## config.mk

```make
export PLATFORM = asap7
export DESIGN_NAME = cpu_in_port
export DESIGN_NICKNAME = d
export VERILOG_FILES = /design/src/rtl/cpu_in_port.sv
export SDC_FILE = /design/constraint.sdc
export NUM_CORES = 1
export LEC_CHECK = 0
export ABC_AREA = 1
export BUFFER_PORTS_ARGS = -buffer_cell BUFx2_ASAP7_75t_R
export CAP_MARGIN = 20
export CORE_ASPECT_RATIO = 2
export CORE_UTILIZATION = 55
export CORNER = BC
export CTS_CLUSTER_SIZE = 10
export DETAILED_ROUTE_END_ITERATION = 7
export PLACE_DENSITY_LB_ADDON = 0.1
export SLEW_MARGIN = 20
export SYNTH_ARGS = -nofsm -noshare
export SYNTH_HDL_FRONTEND = slang
export SYNTH_SLANG_ARGS = --single-unit
```

## constraint.sdc

```tcl
# times in ps, capacitances in fF
create_clock -name clk -period 210 [get_ports clk]
set_input_delay 10.5 -clock clk [delete_from_list [all_inputs] [get_ports clk]]
set_output_delay 10.5 -clock clk [all_outputs]
set_load 2 [all_outputs]
```

## src/rtl/cpu_in_port.sv

```systemverilog
// Board-input port: synchronizes and debounces up to 8 raw pins, then holds each
// settled change in a byte register for the CPU. Optional macro: INPORT_PRESS_ONLY_EN.
module cpu_in_port #(
   parameter int WIDTH   = 4,
   parameter int DB_BITS = 18
) (
   input  logic             clk,
   input  logic             reset_n,
   input  logic [WIDTH-1:0] i_pins,
   input  logic             rd,
   output logic [7:0]       data_out,
   output logic             valid,
   output logic             overrun,
   output logic             dbg_state
);

   // Handshake: valid=1 means data_out holds an unread byte; a single-cycle rd
   // while valid=1 consumes it (valid and overrun drop, data_out is kept). rd
   // while valid=0 is ignored. A capture on the same edge as rd takes priority.

   typedef enum logic {
      ST_COUNT   = 1'b0,
      ST_SETTLED = 1'b1
   } db_state_t;

   localparam logic [DB_BITS-1:0] CNT_MAX = '1;

   logic [WIDTH-1:0]   sync_s1;
   logic [WIDTH-1:0]   sync_s2;
   logic [WIDTH-1:0]   candidate;
   logic [WIDTH-1:0]   candidate_nxt;
   logic [WIDTH-1:0]   stable;
   logic [WIDTH-1:0]   stable_nxt;
   logic [DB_BITS-1:0] count;
   logic [DB_BITS-1:0] count_nxt;
   db_state_t          state;
   db_state_t          state_nxt;
   logic               settle;
   logic               capture;
   logic [7:0]         candidate_ext;

   always_ff @(posedge clk or negedge reset_n) begin
      if (!reset_n) begin
         sync_s1 <= '0;
         sync_s2 <= '0;
      end else begin
         sync_s1 <= i_pins;
         sync_s2 <= sync_s1;
      end
   end

   always_ff @(posedge clk or negedge reset_n) begin
      if (!reset_n) begin
         state     <= ST_SETTLED;
         candidate <= '0;
         count     <= '0;
         stable    <= '0;
      end else begin
         state     <= state_nxt;
         candidate <= candidate_nxt;
         count     <= count_nxt;
         stable    <= stable_nxt;
      end
   end

   // Any movement of the synchronized vector restarts the count, whatever the state.
   always_comb begin
      state_nxt     = state;
      candidate_nxt = candidate;
      count_nxt     = count;
      settle        = 1'b0;
      if (sync_s2 != candidate) begin
         candidate_nxt = sync_s2;
         count_nxt     = '0;
         state_nxt     = ST_COUNT;
      end else if (state == ST_COUNT) begin
         if (count != CNT_MAX) begin
            count_nxt = count + DB_BITS'(1);
         end else begin
            state_nxt = ST_SETTLED;
            settle    = 1'b1;
         end
      end
   end

   always_comb begin
      stable_nxt = settle ? candidate : stable;
`ifdef INPORT_PRESS_ONLY_EN
      // Releases still move stable, but only a newly risen bit is reported.
      capture = settle && ((candidate & ~stable) != '0);
`else
      capture = settle && (candidate != stable);
`endif
   end

   always_comb begin
      candidate_ext                = '0;
      candidate_ext[WIDTH-1:0]     = candidate;
   end

   always_ff @(posedge clk or negedge reset_n) begin
      if (!reset_n) begin
         data_out <= 8'h00;
         valid    <= 1'b0;
         overrun  <= 1'b0;
      end else if (capture) begin
         data_out <= candidate_ext;
         valid    <= 1'b1;
         // A same-edge read consumed the old byte, so nothing was lost.
         if (valid && !rd) begin
            overrun <= 1'b1;
         end else if (valid && rd) begin
            overrun <= 1'b0;
         end
      end else if (rd && valid) begin
         valid   <= 1'b0;
         overrun <= 1'b0;
      end
   end

   assign dbg_state = (state == ST_SETTLED);

endmodule

```

==> results.py, run 1 <==
metrics = {
    "outcome": {
        "status": "finished clean",
    },
    "critical_path": {
        "worstPathMaxFanout": 9,
        "start_kind": "register",
        "cp.required_ps": 240,
        "slowest_delay_ps": 51,
        "crit_type": "reg2reg",
        "crit_top_cell": "NAND2x2",
        "cp_top_family": "simple AND/OR/NAND/NOR gates",
        "cp_slowest_cell": "DFFASRHQNx1",
        "worst-r2r-setup-slack_ps": 8,
        "cp-end-kind": "register",
        "cp_cell_sequence": "NOR2x2 -> NAND2x2 -> NOR2x2 -> BUFx3 -> NAND2x1 -> NAND2x1 -> AOI21x1 -> NAND2x2 -> NAND2x2",
        "reg2reg_from": "count[1]",
        "critPathBufInv": 1,
        "crit_arrival_ps": 232,
        "cp.depth": 9,
        "rr_worst_depth": 9,
        "regToRegEndpoint": "count[13]",
    },
    "global_routing": {
        "gr-total-overflow": 0,
        "grt_start_max_net_pins": 42,
        "grt.total_usage_pct": 7.44,
        "grt_pass1_wl_um": 969,
        "grt_pass1_vias": 2174,
    },
    "sta": {
        "report.final.slew_viol_count": 0,
        "relSlewSlack_pct": 58.3,
        "hold_viol_final": 0,
        "period_minus_slack_ps": 202,
        "setup_viol": 0,
        "worstMarginPinSlew_ps": 134,
        "fmax_mhz": 4950,
        "skew_ps": 2.96,
        "min_period_over_period_pct": 96.2,
        "rsz0062_at_grt": "no",
    },
    "finish": {
        "antenna_cells": 0,
        "final_cell_mix": "DFFASRHQNx1, TIEHIx1, INVx1, NAND2x1, BUFx2",
        "nNetsFinal": 336,
        "multi_input_area_um2": 17.5,
        "fillCellCount": 353,
        "drive_gt1_share_pct": 27.6,
        "regArea_um2": 15.5,
        "finalNonFillerCells": 412,
        "area.growth.synth_to_final_pct": 23.1,
        "design_area_um2": 43.8,
    },
    "synthesis": {
        "netlist_area_um2": 35.6,
        "post_synth_num_cell_types": 24,
        "yosysSeqAreaShare_pct": 43.7,
        "ys_seq_elements": 41,
        "ys_warn_count": 1,
        "avgSynthCellArea_um2": 0.149,
        "synth_cells": 239,
    },
    "power": {
        "p_leak_uw": 0.0211,
        "ir_drop_mv": 9.49,
        "p_per_area_mw_per_mm2": 9780,
        "finalPower_uw": 428,
    },
    "place": {
        "placed_area_um2": 41.4,
        "hpwl_um": 446,
        "placed_cells": 383,
        "port_buffers": 13,
        "gp_congestion": 0.515,
    },
    "detailed_routing": {
        "wl_per_cell_um": 1.42,
        "drc_errors": 0,
        "wirelength_um": 583,
        "ant_nets": 0,
        "vias": 2181,
        "initialDrtViolationCount": 28,
        "first_pass_iters": 2,
        "vias_per_cell": 5.29,
    },
    "clocking": {
        "h-tree-depth": 2,
        "cts-resized-gates": 0,
        "insertion_delay_ps": 44,
        "cts_root_buf": "BUFx4",
        "tritoncts": "built",
        "ctsLongestPathBuffers": 2,
        "clk_pin_slew_ps": 21,
        "cts_made_buffers": 5,
        "cts.sinks": 41,
    },
    "floorplan": {
        "die_area_um2": 103,
        "rows": 41,
        "core-area_um2": 62.2,
        "die_y_um": 13.4,
        "floorplan.die.width_um": 7.69,
        "io_pins": 18,
        "initial_core_util_pct": 57.2,
    },
    "job": {
        "max_cap_viol_count": 0,
    },
    "min_path": {
        "hold_class": "in2async",
    },
}
per-stage QoR:
step	util (%)	hold WS, ps	setup WS [ps]	TNS, ps
finish	70.4	1.42	8.05	0
global route	70.4	3.31	0.694	0
CTS	70.0	0.371	7.48	0
detailed placement	66.7	11.6	9.99	0
global placement	66.7	11.6	9.88	0
floorplan	-	-15.3	-18.4	-29.0
power breakdown:
| group | internal (uW) | switching [uW] |
|---|---|---|
| sequential | 186 | 5.55 |
| clock | 66.9 | 111 |
| combinational | 25.4 | 33.6 |
| total | 278 | 150 |
what timing repair did:
action | 4_1_cts | 5_1_grt
setup endpoints to repair | 0 | 1
setup buffers | 0 | 2
endpoints found under the hold margin | 46 | 1
hold buffers | 18 | 1
cell usage after synthesis:
master       instances  area share, %
TIEHIx1              1           0.12
DFFASRHQNx1         41             44
NAND2x1             33            8.1
AOI211x1             1           0.49
AND4x1               1           0.29
AND3x1               4           0.98
OAI21x1             25            8.2
XNOR2x2              5            2.3
NAND3x1             18            8.1
AO21x1               3           0.74
AOI21x1              7            2.3
INVx1               38            4.7
NOR3x1               3            1.4
AND2x2               2           0.49
NOR2x2               4            1.6
BUFx3                1           0.25
BUFx2                9            1.8
OR4x1                2           0.57
XOR2x2              14            6.3
TIELOx1              1           0.12
OR2x2                1           0.25
OA21x2               1           0.29
NOR2x1              18            4.4
NAND2x2              6            2.5
state kept, by name, indices dropped and copies added (netlist names):
register,count
candidate,4
count,18
data_out,4
dbg_state,1
overrun,1
stable,4
sync_s1,4
sync_s2,4
valid,1
how the worst max path moves through the flow:
stage	slack, ps	end	start
global placement	10	count[13]	count[3]
finish	8	count[13]	count[1]
CTS	7	count[13]	count[3]
global route	0.7	count[13]	count[1]
floorplan	-18	count[13]	count[0]
detailed placement	10	count[13]	count[3]
logic make-up (layout without fill, tap and decap cells):
kind of cell,count (synthesis),count (layout),share of synthesized area (%)
DFF,41,41,43.7
and+or+nand+nor,92,92,28.7
xor gates and xnor gates,19,19,8.57
buffers and inverters,48,96,6.77
other,2,45,0.246
AOI/OAI and AO/OA,37,37,12.0
final cells by class:
type	instances	area share, %
Sequential cell	41	35.5
Timing Repair Buffer	50	8.93
Tap cell	82	5.46
Inverter	38	3.80
Tie cell	45	4.50
Clock buffer	5	1.17
Multi-Input combinational cell	148	40.0
Clock inverter	3	0.600
routing by layer:
layer,vias to the layer above,GRT usage (%),wire length [um]
M5,0,2.37,16
M4,15,1.78,28
M1,870,-,-
M6,0,0,0
M2,1228,12.6,171
M3,68,18.6,367
M7,-,0,0
(Power assumes the default switching activity.)
==> run 2: changes to the inputs <==
Settings changed: CORE_UTILIZATION 55 to 65.
Clock period 210 ps to 240 ps, I/O delays scaled along.
==> run 2 against run 1 <==
  * Critical path depth unchanged
  * Non-clock buffer count down 7
  * Wire length up 1.5%
  * Utilization up 10 points
  * Die area down 12%
  * Flip-flop and latch count unchanged
  * Critical path type unchanged
  * Largest power group unchanged
==> results.py, run 2 (synthesized netlist as in run 1, its figures left out) <==
metrics = {
    "outcome": {
        "status": "finished clean",
    },
    "critical_path": {
        "worst-r2r-setup-slack_ps": 22,
        "crit_top_cell": "NAND2x2",
        "start_kind": "register",
        "cp_cell_sequence": "NOR2x2 -> NAND2x2 -> NOR2x2 -> BUFx3 -> NAND2x1 -> NAND2x1 -> AOI21x1 -> NAND2x2 -> NAND2x2",
        "cp-end-kind": "register",
        "worstPathMaxFanout": 9,
        "critPathBufInv": 1,
        "reg2reg_from": "count[0]",
        "crit_arrival_ps": 246,
        "rr_worst_depth": 9,
        "cp_slowest_cell": "DFFASRHQNx1",
        "regToRegEndpoint": "count[13]",
        "cp_top_family": "simple AND/OR/NAND/NOR gates",
        "slowest_delay_ps": 61,
        "crit_type": "reg2reg",
        "cp.required_ps": 268,
    },
    "detailed_routing": {
        "initialDrtViolationCount": 14,
        "dr_wl_m4_um": 31,
        "vias": 2199,
        "drc_errors": 0,
        "first_pass_iters": 3,
        "m2Wirelength_um": 165,
        "top_layer_used": "M5",
        "wl_m3_um": 373,
        "vias_per_cell": 5.51,
        "wirelength_um": 592,
        "ant_nets": 0,
        "wl_per_cell_um": 1.48,
    },
    "clocking": {
        "cts_made_buffers": 5,
        "cts_root_buf": "BUFx2",
        "h-tree-depth": 2,
        "insertion_delay_ps": 43,
        "clk_pin_slew_ps": 33,
        "tritoncts": "built",
        "ctsLongestPathBuffers": 2,
        "cts-resized-gates": 0,
        "cts.sinks": 41,
    },
    "sta": {
        "report.final.slew_viol_count": 0,
        "rsz0062_at_grt": "no",
        "min_period_over_period_pct": 91.0,
        "relSlewSlack_pct": 82.1,
        "skew_ps": 5.66,
        "worstMarginPinSlew_ps": 57.4,
        "setup_tns_ps": 0,
        "setup_viol": 0,
        "hold_viol_final": 0,
        "period_minus_slack_ps": 218,
        "fmax_mhz": 4580,
    },
    "floorplan": {
        "die_area_um2": 90.1,
        "floorplan.die.width_um": 7.23,
        "initial_core_util_pct": 66.9,
        "rows": 38,
        "io_pins": 18,
        "die_y_um": 12.5,
        "core-area_um2": 53.2,
    },
    "power": {
        "ir_drop_mv": 7.82,
        "p_per_area_mw_per_mm2": 8130,
        "p_leak_uw": 0.0198,
    },
    "global_routing": {
        "grt_pass1_wl_um": 974,
        "gr-total-overflow": 0,
        "grt_start_max_net_pins": 25,
        "grt.total_usage_pct": 8.69,
        "grt_pass1_vias": 2159,
    },
    "finish": {
        "finalNonFillerCells": 399,
        "area.growth.synth_to_final_pct": 20.5,
        "top_register": "count",
        "drive_gt1_share_pct": 26.0,
        "final_core_utilization_pct": 80.6,
        "final_cell_mix": "DFFASRHQNx1, TIEHIx1, BUFx2, INVx1, NAND2x1",
        "largest_reg_flops": 18,
        "antenna_cells": 0,
        "nNetsFinal": 329,
    },
    "min_path": {
        "hold_class": "in2async",
    },
    "place": {
        "gp_congestion": 0.521,
        "placed_cells": 370,
        "port_buffers": 13,
        "hpwl_um": 423,
    },
    "job": {
        "max_cap_viol_count": 0,
    },
}
[run 2: cell types whose count changed in the layout (fill, tap and decap cells not counted), sizes merged]
cell,previous run,this run
BUF,55,48
[run 2: routing by layer]
metal | GRT usage [%] | up-vias
M7 | 0 | -
M6 | 0 | 0
M5 | 3.48 | 0
M4 | 1.94 | 19
M3 | 21.3 | 89
M2 | 14.9 | 1235
M1 | - | 856
[run 2: report_power, final]
part / switching (uW) / internal (uW)
clock: 92.7 / 36.9
combinational: 29.4 / 22.0
sequential: 5.12 / 162
[run 2: tightest hold or removal path: cells and delay by family]
family | cells | cell delay (ps)
buffers and inverters | 4 | 63
[run 2: what timing repair did]
item | in CTS | in global routing
setup buffers | 0 | 0
hold buffers | 17 | 4
hold endpoints to repair | 23 | 4
[run 2: stage by stage]
stage / hold WS [ps] / cell area [um2] / power [uW] / setup slack (ps)
after floorplan: -13.8 / 37.4 / 206 / 10.9
after global placement: 13.0 / 40.7 / 215 / 34.0
after detailed placement: 13.1 / 40.7 / 216 / 30.4
after CTS: 0.119 / 42.6 / 347 / 23.7
after global routing: 2.37 / 42.9 / 360 / 15.0
final: 5.60 / 42.9 / 348 / 21.7
[run 2: worst max path at each step]
stage | from | to | slack [ps] | cells past startpoint
2_1_floorplan | count[0] | count[13] | 11 | 8
3_3_place_gp | count[0] | count[13] | 34 | 9
3_5_place_dp | count[0] | count[13] | 30 | 9
4_1_cts | count[0] | count[13] | 24 | 9
5_1_grt | count[0] | count[13] | 15 | 8
6_report | count[0] | count[13] | 22 | 9
[run 2: layout make-up]
type	instances	area, um2
fillers	271	10.3
multi-input cells	148	17.5
tie cells	45	1.97
well taps	76	2.22
inverters	38	1.66
repair buffers	43	3.32
clock inverters	3	0.248
clock buffers	5	0.365
flip-flops and latches	41	15.5
==> run 3: changes to the inputs <==
Settings changed: CORE_UTILIZATION 65 to 39, SETUP_SLACK_MARGIN from default to 10.0.
==> run 3 against run 2 <==
  * Critical endpoint unchanged
  * Clock skew fell by 3.1 ps
  * Register-to-register slack improved by 4 ps
  * Fmax rose by 1.9%
  * Combinational power fell by 1%
==> results.py, run 3 (synthesized netlist as in run 1, its figures left out) <==
metrics = {
    "place": {
        "hpwl_um": 455,
        "gp_congestion": 0.516,
        "port_buffers": 13,
    },
    "global_routing": {
        "grt_start_max_net_pins": 25,
        "m4_usage_pct": 1.21,
        "grt_most_used_layer": "M3",
        "gr-total-overflow": 0,
        "grt.total_usage_pct": 5.70,
        "use_m2_pct": 9.66,
        "grt_pass1_vias": 2114,
        "grt_use_m3_pct": 13.9,
        "grt_pass1_wl_um": 973,
    },
    "detailed_routing": {
        "drc_errors": 0,
        "first_pass_iters": 3,
        "initialDrtViolationCount": 29,
        "wl_m3_um": 350,
        "wl_per_cell_um": 1.38,
        "ant_nets": 0,
        "m2Wirelength_um": 189,
        "vias": 2106,
        "vias_per_cell": 4.99,
        "wirelength_um": 584,
        "dr_wl_m4_um": 22,
    },
    "critical_path": {
        "crit_type": "reg2reg",
        "crit_arrival_ps": 244,
        "cp.required_ps": 270,
        "start_kind": "register",
        "worstPathMaxFanout": 9,
        "cp-end-kind": "register",
    },
    "min_path": {
        "hold_class": "in2reg",
    },
    "finish": {
        "top_register": "count",
        "largest_reg_flops": 18,
        "antenna_cells": 0,
        "area.growth.synth_to_final_pct": 23.5,
        "nNetsFinal": 330,
        "final_cell_mix": "DFFASRHQNx1, TIEHIx1, INVx1, BUFx2, NAND2x1",
        "drive_gt1_share_pct": 26.2,
    },
    "floorplan": {
        "die_area_um2": 136,
        "core-area_um2": 88.6,
        "rows": 49,
        "initial_core_util_pct": 40.1,
        "floorplan.die.width_um": 8.75,
        "die_y_um": 15.5,
        "io_pins": 18,
    },
    "sta": {
        "hold_viol_final": 0,
        "rsz0062_at_grt": "no",
        "skew_ps": 2.56,
        "worstMarginPinSlew_ps": 59.9,
        "setup_tns_ps": 0,
        "min_period_over_period_pct": 89.3,
        "setup_viol": 0,
        "fmax_mhz": 4670,
        "period_minus_slack_ps": 214,
        "report.final.slew_viol_count": 0,
        "relSlewSlack_pct": 81.3,
    },
    "clocking": {
        "h-tree-depth": 2,
        "ctsLongestPathBuffers": 2,
        "cts_made_buffers": 5,
        "tritoncts": "built",
        "clk_pin_slew_ps": 19,
        "insertion_delay_ps": 43,
        "cts_root_buf": "BUFx4",
        "cts.sinks": 41,
    },
    "power": {
        "p_per_area_mw_per_mm2": 9330,
        "p_leak_uw": 0.0203,
        "ir_drop_mv": 2.40,
        "finalPower_uw": 410,
    },
    "job": {
        "max_cap_viol_count": 0,
    },
    "outcome": {
        "status": "finished clean",
    },
}
run 3: metrics by stage:
step                hold slack [ps]  setup WS (ps)  instance area, um2  utilization [%]  std cells
floorplan                     -13.8           10.9                37.4                -        282
global placement               13.1           30.8                41.4             46.7        393
detailed placement             13.2           29.7                41.4             46.7        393
CTS                           0.230           26.3                43.6             49.3        418
global route                   6.25           19.2                43.9             49.6        422
finish                         7.21           25.7                43.9             49.6        422
run 3: layout make-up:
class | count | area, um2
clock buffer | 7 | 0.919
inverter | 38 | 1.66
tap | 98 | 2.86
fill | 508 | 44.7
clock inverter | 1 | 0.102
multi-input combinational | 148 | 17.5
timing repair buffer | 44 | 3.35
tie | 45 | 1.97
sequential | 41 | 15.5
run 3: repair_timing:
action                     4_1_cts  5_1_grt
setup endpoints to repair        0        0
hold buffers                    17        4
setup buffers                    0        0
hold endpoints to repair        23        4
resized for setup                0        0
run 3: worst paths after layout:
path / start / to / slack [ps] / depth (start not counted)
max in group asynchronous: reset_n / dbg_state / 197 / 4
setup reg to reg: count[0] / count[13] / 26 / 9
hold / removal: rd / overrun / 7 / 5
min in group asynchronous: reset_n / count[13] / 7 / 4
setup / recovery: count[0] / count[13] / 26 / 9
hold reg to reg: sync_s1[0] / sync_s2[0] / 30 / 1
run 3: per-layer routing:
layer,vias to the layer above,share of wire (%)
M6,0,0
M1,858,-
M5,0,3.8
M7,-,0
M3,48,60
M4,14,3.8
M2,1186,32
run 3: worst max-delay path: stages, from the launching register on:
cell and delay, ps:
DFFASRHQNx1 59, NOR2x2 22, NAND2x2 23, NOR2x2 15
BUFx3 23, NAND2x1 16, NAND2x1 9, AOI21x1 13
NAND2x2 9, NAND2x2 8
run 3: report_power, final:
part | internal [uW] | switching (uW)
combinational | 22.0 | 28.9
sequential | 163 | 5.07
clock | 100 | 91.1
